===== config.mk =====
export PLATFORM = ihp-sg13g2
export DESIGN_NAME = multicycle_alu
export DESIGN_NICKNAME = d
export VERILOG_FILES = /design/src/rtl/multicycle_alu.sv
export SDC_FILE = /design/constraint.sdc
export NUM_CORES = 1
export LEC_CHECK = 0
export BUFFER_PORTS_ARGS = -buffer_cell sg13g2_buf_4
export CELL_PAD_IN_SITES_DETAIL_PLACEMENT = 1
export CELL_PAD_IN_SITES_GLOBAL_PLACEMENT = 1
export CORE_MARGIN = 20
export CORE_UTILIZATION = 48
export CTS_CLUSTER_SIZE = 4
export DETAILED_ROUTE_END_ITERATION = 16
export PLACE_DENSITY = 0.94
export SLEW_MARGIN = 20
export SYNTH_ARGS = -nofsm -noshare
export SYNTH_HDL_FRONTEND = slang
export SYNTH_SLANG_ARGS = --single-unit

===== constraint.sdc =====
create_clock -name clk_i -period 4.1 [get_ports clk_i]
set_input_delay 0.82 -clock clk_i [delete_from_list [all_inputs] [get_ports clk_i]]
set_output_delay 0.82 -clock clk_i [all_outputs]
set_load 0.01 [all_outputs]

===== src/rtl/multicycle_alu.sv =====
// Execution-stage ALU: single-cycle ADD/SUB/AND/OR and an iterative shift-add
// MUL taking WIDTH cycles, exposed through a valid/ready handshake.
module multicycle_alu #(
  parameter int WIDTH = 32
) (
  input  logic             clk_i,
  input  logic             rst_i,
  input  logic             valid_i,
  input  logic [2:0]       ALUCtrl_i,
  input  logic [WIDTH-1:0] data1_i,
  input  logic [WIDTH-1:0] data2_i,
  output logic             ready_o,
  output logic             valid_o,
  output logic [WIDTH-1:0] data_o,
  output logic             zero_o
);

  localparam int CNT_W = $clog2(WIDTH + 1);
  // The edge that sees this count completes the WIDTH-th iteration.
  localparam logic [CNT_W-1:0] LAST_ITER = CNT_W'(WIDTH - 1);

  localparam logic [2:0] OP_ADD = 3'b000;
  localparam logic [2:0] OP_MUL = 3'b001;
  localparam logic [2:0] OP_SUB = 3'b010;
  localparam logic [2:0] OP_AND = 3'b011;
  localparam logic [2:0] OP_OR  = 3'b100;

  typedef enum logic {
    S_IDLE,
    S_MUL_BUSY
  } state_e;

  state_e           r_state;
  logic [WIDTH-1:0] r_m;
  logic [WIDTH-1:0] r_q;
  logic [WIDTH-1:0] r_p;
  logic [CNT_W-1:0] r_cnt;
  logic [WIDTH-1:0] r_data;
  logic             r_zero;
  logic             r_valid;

  state_e           w_state_nx;
  logic [WIDTH-1:0] w_m_nx;
  logic [WIDTH-1:0] w_q_nx;
  logic [WIDTH-1:0] w_p_nx;
  logic [CNT_W-1:0] w_cnt_nx;
  logic [WIDTH-1:0] w_data_nx;
  logic             w_zero_nx;
  logic             w_valid_nx;

  logic [WIDTH-1:0] w_alu_res;
  logic [WIDTH-1:0] w_p_acc;

  always_comb begin
    unique case (ALUCtrl_i)
      OP_SUB:  w_alu_res = data1_i - data2_i;
      OP_AND:  w_alu_res = data1_i & data2_i;
      OP_OR:   w_alu_res = data1_i | data2_i;
      default: w_alu_res = data1_i + data2_i;
    endcase
  end

  assign w_p_acc = r_q[0] ? (r_p + r_m) : r_p;

  always_comb begin
    // NOTE: every output gets a default before the case so no path leaves it unassigned, which would infer a latch.
    w_state_nx = r_state;
    w_m_nx     = r_m;
    w_q_nx     = r_q;
    w_p_nx     = r_p;
    w_cnt_nx   = r_cnt;
    w_data_nx  = r_data;
    w_zero_nx  = r_zero;
    w_valid_nx = 1'b0;

    case (r_state)
      S_IDLE: begin
        if (valid_i) begin
          if (ALUCtrl_i == OP_MUL) begin
            w_m_nx     = data1_i;
            w_q_nx     = data2_i;
            w_p_nx     = '0;
            w_cnt_nx   = '0;
            w_state_nx = S_MUL_BUSY;
          end else begin
            w_data_nx  = w_alu_res;
            w_zero_nx  = (w_alu_res == '0);
            w_valid_nx = 1'b1;
          end
        end
      end
      S_MUL_BUSY: begin
        w_p_nx   = w_p_acc;
        w_m_nx   = r_m << 1;
        w_q_nx   = r_q >> 1;
        w_cnt_nx = r_cnt + 1'b1;
        if (r_cnt == LAST_ITER) begin
          w_data_nx  = w_p_acc;
          w_zero_nx  = (w_p_acc == '0);
          w_valid_nx = 1'b1;
          w_state_nx = S_IDLE;
        end
      end
    endcase
  end

  always_ff @(posedge clk_i) begin
    // NOTE: non-blocking assignments so every register samples pre-edge values regardless of statement order.
    if (rst_i) begin
      r_state <= S_IDLE;
      r_m     <= '0;
      r_q     <= '0;
      r_p     <= '0;
      r_cnt   <= '0;
      r_data  <= '0;
      r_zero  <= 1'b1;
      r_valid <= 1'b0;
    end else begin
      r_state <= w_state_nx;
      r_m     <= w_m_nx;
      r_q     <= w_q_nx;
      r_p     <= w_p_nx;
      r_cnt   <= w_cnt_nx;
      r_data  <= w_data_nx;
      r_zero  <= w_zero_nx;
      r_valid <= w_valid_nx;
    end
  end

  assign ready_o = (r_state == S_IDLE);
  assign valid_o = r_valid;
  assign data_o  = r_data;
  assign zero_o  = r_zero;

endmodule


===== ihp-sg13g2_excerpts/config.mk =====
# Some lines of ihp-sg13g2/config.mk
# The design's config.mk overrides what is set with ?=.
export DONT_USE_CELLS += \
sg13g2_lgcp_1 \
sg13g2_sighold \
sg13g2_slgcp_1 \
sg13g2_dfrbp_2
export IO_PLACER_V ?= Metal2
export IO_PLACER_H ?= Metal3
export CORE_MARGIN ?= 17.5
export PLACE_DENSITY ?= 0.65
export MIN_ROUTING_LAYER    ?= Metal2
export MAX_ROUTING_LAYER    ?= Metal5

===== ihp-sg13g2_excerpts/tech.lef =====
# Some lines of ihp-sg13g2/lef/sg13g2_tech.lef
LAYER Metal2
  TYPE ROUTING ;
  DIRECTION VERTICAL ;
  PITCH 0.48 ;
  WIDTH 0.20 ;
END Metal2
LAYER Metal3
  TYPE ROUTING ;
  DIRECTION HORIZONTAL ;
  PITCH 0.42 ;
  WIDTH 0.20 ;
END Metal3
LAYER Metal4
  TYPE ROUTING ;
  DIRECTION VERTICAL ;
  PITCH 0.48 ;
  WIDTH 0.20 ;
END Metal4
LAYER Metal5
  TYPE ROUTING ;
  DIRECTION HORIZONTAL ;
  PITCH 0.42 ;
  WIDTH 0.20 ;
END Metal5
# Some lines of ihp-sg13g2/lef/sg13g2_stdcell.lef
SITE CoreSite
  CLASS CORE ;
  SIZE 0.48 BY 3.78 ;
END CoreSite

===== ihp-sg13g2_excerpts/setRC.tcl =====
# Some lines of ihp-sg13g2/setRC.tcl
# kohm/um and pF/um, for estimates until the routed wires are extracted.
set_layer_rc -layer Metal2 -resistance 2.53519E-03 -capacitance 1.69121E-04
set_layer_rc -layer Metal3 -resistance 1.54329E-03 -capacitance 1.82832E-04
set_layer_rc -layer Metal4 -resistance 6.31424E-04 -capacitance 1.66454E-04
set_layer_rc -layer Metal5 -resistance 6.84051E-04 -capacitance 8.57431E-05
set_wire_rc -signal -resistance 2.07259E-03 -capacitance 1.73072E-04
set_wire_rc -clock -resistance 2.48603E-03 -capacitance 1.44812E-04

===== ihp-sg13g2_excerpts/cells.lib =====
/* Parts of the Liberty data used for synthesis and timing (excerpt, values as in the source). It
   holds, for a selection of cell families, the type with the most instances after synthesis of run
   1. Some cells of the worst setup path after layout of run 1 are included. Some of that path's
   arcs have their delay table, in full. Of an arc's conditions, only those that set its delay on
   the path are kept. The other tables are samples, cut to their first index points. Other cells,
   attributes and tables are omitted. */
/* ihp-sg13g2/lib/sg13g2_stdcell_typ_1p20V_25C.lib */
library (sg13g2_stdcell_typ_1p20V_25C) {
  delay_model : table_lookup;
  capacitive_load_unit (1,pf);
  leakage_power_unit : "1pW";
  time_unit : "1ns";
  voltage_unit : "1V";
  nom_temperature : 25;
  nom_voltage : 1.2;
  operating_conditions (sg13g2_stdcell_typ_1p20V_25C) {
    process : 1;
    temperature : 25;
    voltage : 1.2;
  }
  power_lut_template (POWER_7x7ds1) {
    variable_1 : input_transition_time;
    variable_2 : total_output_net_capacitance;
  }
  lu_table_template (TIMING_DELAY_7x7ds1) {
    variable_1 : input_net_transition;
    variable_2 : total_output_net_capacitance;
  }
  cell (sg13g2_a21oi_1) {
    area : 9.072;
    cell_leakage_power : 114.477;
    pin (Y) {
      direction : "output";
      function : "!((A1*A2)+B1)";
      timing () {
        related_pin : "A2";
        timing_sense : negative_unate;
        timing_type : combinational;
        cell_fall (TIMING_DELAY_7x7ds1) {
          index_1 ("0.0186, 0.0966, 0.174, 0.3294, 0.6408, 1.263, 2.5074");
          index_2 ("0.001, 0.0234, 0.039, 0.0648, 0.108, 0.18, 0.3");
          values ( \
            "0.0437264, 0.138243, 0.202253, 0.307777, 0.484323, 0.777835, 1.26719", \
            "0.0725252, 0.175583, 0.240124, 0.345771, 0.522307, 0.816419, 1.30523", \
            "0.0914559, 0.207923, 0.275062, 0.381905, 0.558629, 0.85247, 1.34211", \
            "0.117786, 0.261257, 0.336195, 0.449849, 0.629933, 0.924408, 1.41415", \
            "0.153592, 0.344823, 0.436272, 0.566693, 0.762833, 1.06775, 1.55973", \
            "0.200996, 0.46861, 0.587389, 0.752247, 0.983912, 1.32493, 1.84301", \
            "0.265774, 0.637842, 0.805929, 1.027, 1.32473, 1.73945, 2.33171" \
          );
        }
      }
      internal_power () {
        related_pin : "B1";
        rise_power (POWER_7x7ds1) {
          index_1 ("0.0186, 0.0966, 0.174");
          index_2 ("0.001, 0.0234");
          values ( \
            "0.00220478, 0.00264468", \
            "0.00214634, 0.00240001", \
            "0.00229774, 0.00232475" \
          );
        }
      }
    }
    pin (A1) {
      direction : "input";
      capacitance : 0.00301392;
    }
    pin (A2) {
      direction : "input";
      capacitance : 0.00304949;
    }
    pin (B1) {
      direction : "input";
      capacitance : 0.00287829;
    }
  }
  cell (sg13g2_buf_1) {
    area : 7.2576;
    cell_leakage_power : 110.317;
    pin (X) {
      direction : "output";
      function : "A";
    }
    pin (A) {
      direction : "input";
      capacitance : 0.00226339;
    }
  }
  cell (sg13g2_nand2_1) {
    area : 7.2576;
    cell_leakage_power : 81.2456;
    pin (Y) {
      direction : "output";
      function : "!(A*B)";
    }
    pin (A) {
      direction : "input";
      capacitance : 0.00288593;
    }
    pin (B) {
      direction : "input";
      capacitance : 0.00297812;
    }
  }
  cell (sg13g2_nor2_1) {
    area : 7.2576;
    cell_leakage_power : 82.9235;
    pin (Y) {
      direction : "output";
      function : "!(A+B)";
    }
    pin (A) {
      direction : "input";
      capacitance : 0.00304068;
    }
    pin (B) {
      direction : "input";
      capacitance : 0.00291906;
    }
  }
  cell (sg13g2_o21ai_1) {
    area : 9.072;
    pin (Y) {
      direction : "output";
      function : "!((A1+A2)*B1)";
      timing () {
        related_pin : "B1";
        timing_sense : negative_unate;
        timing_type : combinational;
        when : "(!A1 * A2)";
        cell_rise (TIMING_DELAY_7x7ds1) {
          index_1 ("0.0186, 0.0966, 0.174, 0.3294, 0.6408, 1.263, 2.5074");
          index_2 ("0.001, 0.0234, 0.039, 0.0648, 0.108, 0.18, 0.3");
          values ( \
            "0.0262113, 0.103863, 0.156151, 0.242507, 0.386914, 0.627693, 1.0289", \
            "0.049992, 0.147256, 0.200681, 0.287231, 0.43188, 0.672791, 1.0747", \
            "0.0625123, 0.18345, 0.241251, 0.329751, 0.474512, 0.715363, 1.11694", \
            "0.0802571, 0.241576, 0.311932, 0.411152, 0.56194, 0.803997, 1.20556", \
            "0.103777, 0.328262, 0.421662, 0.547293, 0.722422, 0.979961, 1.38616", \
            "0.13537, 0.446501, 0.576663, 0.744918, 0.972709, 1.28196, 1.72688", \
            "0.176977, 0.604649, 0.788552, 1.02673, 1.33513, 1.7471, 2.29607" \
          );
        }
      }
    }
    pin (A1) {
      direction : "input";
      capacitance : 0.00337155;
    }
    pin (A2) {
      direction : "input";
      capacitance : 0.0033406;
    }
    pin (B1) {
      direction : "input";
      capacitance : 0.00320963;
    }
  }
}

# Cells and area after synthesis of run 1, for the excerpt's cell types
# synth_cell_usage
cell_type	n	area_um2
nand2_1	327	2373.2
a21oi_1	295	2676.2
buf_1	271	1966.8
nor2_1	218	1582.2
o21ai_1	145	1315.4
other types (31)	1002	16356.9
total	2258	26270.8

# Slew, load and delay along the final worst setup path of run 1
# Loads are pin plus wire capacitance. Wire resistance can move a delay away from a plain table lookup.
# layout_path_start
path_kind	flip-flop to flip-flop
launch_clk_at_ns	0.3901
# layout_path_arcs
cell_type	arc	edge_in_out	wire_delay_in_ns	in_slew_ns	fanout	load_pF	arc_delay_ns
dfrbpq_1	CLK -> Q	rise -> fall	0.0000	0.0372	5	0.0337	0.2408
and2_1	B -> X	fall -> fall	0.0006	0.1087	3	0.0156	0.1386
a221oi_1	B2 -> Y	fall -> rise	0.0002	0.0586	2	0.0222	0.3118
a221oi_1	B1 -> Y	rise -> fall	0.0009	0.3328	2	0.0165	0.2329
or2_1	A -> X	fall -> fall	0.0004	0.1817	5	0.0273	0.2202
a221oi_1	B1 -> Y	fall -> rise	0.0005	0.0978	5	0.0299	0.3833
o21ai_1	A1 -> Y	rise -> fall	0.0008	0.4234	1	0.0059	0.1536
buf_4	A -> X	fall -> fall	0.0001	0.0998	7	0.0347	0.1244
a221oi_1	A2 -> Y	fall -> rise	0.0006	0.0419	2	0.0098	0.2065
or4_1	B -> X	rise -> rise	0.0001	0.1844	3	0.0179	0.1918
o21ai_1	B1 -> Y	rise -> fall	0.0002	0.0837	4	0.0227	0.1543
nand4_1	B -> Y	fall -> rise	0.0006	0.1485	2	0.0094	0.1047
and3_1	A -> X	rise -> rise	0.0001	0.0802	4	0.0218	0.1855
a221oi_1	C1 -> Y	rise -> fall	0.0002	0.1040	3	0.0176	0.1070
o21ai_1	A1 -> Y	fall -> rise	0.0002	0.1500	3	0.0208	0.2552
a21oi_1	A2 -> Y	rise -> fall	0.0006	0.2423	2	0.0164	0.1908
nor4_1	B -> Y	fall -> rise	0.0005	0.1359	1	0.0143	0.3053
a221oi_1	B2 -> Y	rise -> fall	0.0003	0.2979	1	0.0094	0.1736
o21ai_1	B1 -> Y	fall -> rise	0.0002	0.1217	1	0.0078	0.0859
# layout_path_end
t_arrival_ns	4.1634
required_time_ns	4.3398
path_slack_ns	0.1764

==> metrics, run 1 <==
I/O pin cnt 105; WL Metal2 40000 µm; Vias/cell 7.16; nets@finish 2566; IO Port Bufs 104; Metal3 WL 32900 µm; hold depth 2; critical path class flop to flop; pin count of the biggest net entering global routing 17; Tap Cells 0; hold path endpoint r_q[13]; Metal4 routed WL 8770 µm; Die H 274 µm; slew at the pin with the worst max-slew slack 452 ps; grt total ovfl 0; share of layout cells above drive strength 1 0.0727; Final Hold Viols 0; Die W 274 µm; critical path data required time 4340 ps; DR vias 17928; worst hold path startpoint r_q[14]; final setup TNS 0 ps; number of core rows 61; CP max FO 7; unrepaired setup endpoints after global routing false; die area 75100 µm²; pins over their fanout limit 1; P per Cell Area 149 nW/µm²; Mapped Cells 2258; clk root buf buf_8; Seq/Total Area, Yosys 0.255; Filler cells 4109; Synth cell types 36; syn_area_per_cell 11.6 µm²; Max Cap Viol 0; most frequent cells in the layout nand2_1, a21oi_1, buf_1; Routed Antenna Nets 0; core area 53900 µm²; r2r setup slk 180 ps; most common cell after layout, fill and taps aside nand2_1; Most used DFF post-synth dfrbpq_1; failing checks max-fanout violations; Worst Hold Class flop to flop; worst relative slew slack 0.820; HPWL Detailed 59900 µm; crit path capture type flop; number of global-route vias before repair 17184; critical path arrival 4160 ps; GPL Wtd Cong 0.512; RR Startpoint r_m[0]; Total GRT Usage 0.138; minimum clock period 3920 ps; # setup viols final 0; Skew-Pair Late Insertion Delay 390 ps; Antenna diodes 0; drt total wl 81800 µm; first-pass GRT wire length 124000 µm; DRC viols 0; LEAKAGE 1330 nW; cell area after layout 29900 µm²; wire per inst 32.7 µm; outcome complete, but fails checks; dpl cell area 28200 µm²; CTS sink cnt 137; CTS H-tree lvls 5; CTS Buf Count 49; TritonCTS clock tree built; Starting Density 0.487; cell area after synthesis 26300 µm²; Area growth syn-to-layout 13.6%; reg-to-reg critical path endpoint zero_o; Final period util 0.957; CTS Buffer Depth 3; clk_skew 12.7 ps; Critical Path Start Type flop; clk slew on worst S/H paths 40 ps; first drt pass iteration count 6; max layer used Metal5; f_max 255 MHz; worst r2r path cells 18; register bit count reported by yosys 137; Ys Warns 1; initial drt markers 1560; Max IR drop VDD 0.00400 V; Slew Viols, Final 0; antenna violations before repair 0
[logic make-up (layout without fill, tap and decap cells)]
group,Yosys count,after routing,share of synthesized area
compound gates,573,573,0.217
xor+xnor,101,101,0.0558
buf+inv,379,488,0.106
flops,137,137,0.255
mux,24,24,0.0166
other cells,1,137,0.000276
simple gates,1043,1043,0.349
[report_power, final]
group          switching [mW]  total, mW  internal (mW)
Combinational           0.515      0.823          0.308
Clock                   0.576       1.74           1.17
Sequential             0.0256       1.89           1.87
Total                    1.12       4.46           3.34
[cell usage after synthesis, types with 31 or more instances]
cell / count / area, µm²
buf_1: 271 / 1970
nand2b_1: 33 / 299
xnor2_1: 70 / 1020
inv_1: 69 / 376
nand4_1: 45 / 490
dfrbpq_1: 137 / 6710
xor2_1: 31 / 450
o21ai_1: 145 / 1320
nor4_1: 38 / 414
a21o_1: 36 / 457
a221oi_1: 50 / 726
and2_1: 50 / 454
nand3_1: 98 / 889
nor2_1: 218 / 1580
or2_1: 37 / 336
nand2_1: 327 / 2370
a22oi_1: 45 / 488
a21oi_1: 295 / 2680
nor3_1: 66 / 599
[routing by layer]
metal / up-vias / global-route usage
Metal5: - / 0
Metal2: 8572 / 0.354
Metal3: 1171 / 0.198
Metal4: 19 / 0.0199
Metal1: 8166 / -
[worst max path at each step]
stage | endpoint | slack [ps] | startpoint | cells after the start
3_3_place_gp | zero_o | -20 | data2_i[3] | 20
5_1_grt | zero_o | 30 | data2_i[2] | 21
2_1_floorplan | zero_o | 250 | data2_i[3] | 22
6_report | zero_o | 180 | r_m[0] | 18
4_1_cts | zero_o | 140 | data2_i[3] | 20
3_5_place_dp | zero_o | -190 | data2_i[3] | 20
[worst max-delay path, cell delays in order, from the launching register on]
cell,delay (ps)
dfrbpq_1,240
and2_1,140
a221oi_1,310
a221oi_1,230
or2_1,220
a221oi_1,380
o21ai_1,150
buf_4,120
a221oi_1,210
or4_1,190
o21ai_1,150
nand4_1,100
and3_1,190
a221oi_1,110
o21ai_1,260
a21oi_1,190
nor4_1,310
a221oi_1,170
o21ai_1,90
[stage by stage]
step | hold WS (ps) | std cells | setup WS, ps | utilization | total power [mW]
2_1_floorplan | 284 | 2394 | 249 | - | 2.42
3_3_place_gp | 288 | 2438 | -21.7 | 0.523 | 2.64
3_5_place_dp | 295 | 2438 | -189 | 0.523 | 2.68
4_1_cts | 300 | 2496 | 143 | 0.552 | 4.42
5_1_grt | 320 | 2503 | 28.4 | 0.554 | 4.59
6_report | 298 | 2503 | 176 | 0.554 | 4.46
[state kept, by name (all words and copies together), names as in the netlist]
name,flops
data_o,32
r_m,32
r_p,32
r_q,32
r_cnt,6
r_state,1
valid_o,1
zero_o,1
[final cells by class]
type / count / area, µm² / share of cell area
timing repair buffer: 361 / 3420 / 0.115
tie: 137 / 994 / 0.0333
clock inverter: 9 / 49.0 / 0.00164
multi-input combinational: 1741 / 16800 / 0.563
inverter: 69 / 376 / 0.0126
sequential: 137 / 6710 / 0.225
clock buffer: 49 / 1500 / 0.0504
[what timing repair did]
item                                    in CTS  in global routing
endpoints found under the setup margin       0                  1
setup buffers                                0                  7
gates resized for setup                      0                  4
hold buffers                                 0                  0
Note: power is estimated with default switching activity, not from simulation.
==> run 2: changes to the inputs <==
- GPL_TIMING_DRIVEN: not set -> 0
==> run 2 against run 1 <==
Compared with the run above: the flow finishes with violations (max-fanout violations, negative setup slack); flip-flop and latch count did not move; fmax decreased by 11%; clock skew is 7.7 ps higher; first-iteration DRC count rose by 58%; critical path type is now input pin to flop; largest cell class unchanged.
==> metrics, run 2 (synthesized netlist as in run 1, its figures left out) <==
Antenna diodes 0; placed cell count 2592; pins over their fanout limit 1; RR Startpoint r_m[0]; Total GRT Usage 0.171; initial drt markers 2464; hold_buf cts 0; CP max FO 8; pin count of the biggest net entering global routing 17; Vias/cell 7.73; number of core rows 61; Final Non-Filler Cells 2730; wire per inst 41.1 µm; Filler cells 4128; cell mode on critical path buf_4; Comb power frac 0.213; Skew-Pair Late Insertion Delay 400 ps; Metal2 GRT Util 0.431; Tot Pwr 4.66 mW; critical path data required time 4360 ps; Max IR drop VDD 0.00545 V; unrepaired setup endpoints after global routing true; worst relative slew slack 0.769; Metal3 Resource Use GR 0.226; Final period util 1.07; share of layout cells above drive strength 1 0.0813; tightest hold margin 299 ps; HPWL Detailed 72800 µm; IO Port Bufs 47; drt total wl 112000 µm; die area 75100 µm²; DR vias 21115; CTS Buffer Depth 3; nets@finish 2793; switching share of power 0.276; Max stage delay on crit path 250 ps; internal power 3.38 mW; minimum clock period 4390 ps; slew at the pin with the worst max-slew slack 579 ps; first drt pass iteration count 5; grt total ovfl 0; CP startpoint data2_i[2]; multi-input logic area 16900 µm²; TritonCTS clock tree built; CTS Buf Count 49; GPL Wtd Cong 0.516; register share of total power 0.404; clk root buf buf_8; antenna violations before repair 0; Worst Hold Class flop to flop; # setup viols final 8; crit path capture type flop; P_sw 1.29 mW; busiest layer in global routing Metal2; Final Hold Viols 0; clk slew on worst S/H paths 30 ps; Register Area 6710 µm²; DRC viols 0; Tap Cells 0; Die H 274 µm; pre-CTS WS -1490 ps; slowest cell on the critical path nor4_2; clk_skew 20.4 ps; CTS H-tree lvls 5; most frequent cells in the layout buf_1, nand2_1, a21oi_1; critical path class input pin to flop; LEAKAGE 1190 nW; final worst setup slack -287 ps; Critical Path Start Type input pin; Final Core Density 0.587; Die W 274 µm; worst hold path startpoint data_o[25]; Slew Viols, Final 0; Area growth syn-to-layout 20.5%; Max Cap Viol 0; core area 53900 µm²; most common cell after layout, fill and taps aside buf_1; Routed Antenna Nets 0; f_max 228 MHz; critical path arrival 4650 ps; clock power share 0.383; cell area after layout 31700 µm²; I/O pin cnt 105; Starting Density 0.487; failing checks max-fanout violations, negative setup slack; dpl cell area 29000 µm²; CTS sink cnt 137; outcome complete, but fails checks; first-pass GRT wire length 147000 µm; GR Util Metal4 0.0519; final setup TNS -637 ps; number of global-route vias before repair 18515; P per Cell Area 147 nW/µm²
[run 2: changes by cell type in the layout (fill, tap and decap cells not counted), sizes merged]
cell	before	now
buf	410	637
[run 2: power groups by stage]
stage                     Combinational (mW)  Clock, mW  Sequential (mW)
final                                  0.994       1.79             1.88
after global placement                 0.746          0             1.90
after global routing                    1.04       1.84             1.89
after CTS                              0.866       1.73             1.88
after detailed placement               0.821          0             1.90
after floorplan                        0.521          0             1.90
[run 2: cell type report]
cell class | instances | share of cell area
clock buffer | 49 | 0.0475
buffer | 306 | 0.0785
sequential | 137 | 0.212
clock inverter | 9 | 0.00155
multi-input combinational | 1741 | 0.535
tie | 137 | 0.0314
inverter | 69 | 0.0119
timing repair buffer | 282 | 0.0824
[run 2: repair_timing]
item                                    in CTS  in global routing
endpoints found under the setup margin      14                 10
resized for setup                           51                 48
pin swaps                                   16                 55
setup buffers                               33                 54
[run 2: final timing paths]
check                     to  slack [ps]  depth (start not counted)
setup / recovery      zero_o        -290                         25
hold / removal    data_o[25]         300                          2
setup reg to reg      zero_o         110                         26
hold reg to reg   data_o[25]         300                          2
[run 2: worst max-delay path: cells and delay by family]
family / cells / cell delay [ps]
compound gates: 5 / 770
simple gates: 11 / 1970
mux: 1 / 190
buf+inv: 8 / 890
[run 2: routing by layer]
metal,part of all wire,up-vias,routed length [µm]
Metal1,-,8625,-
Metal2,0.42,9985,47100
Metal3,0.37,2366,41300
Metal4,0.20,139,22700
Metal5,0.0088,-,984
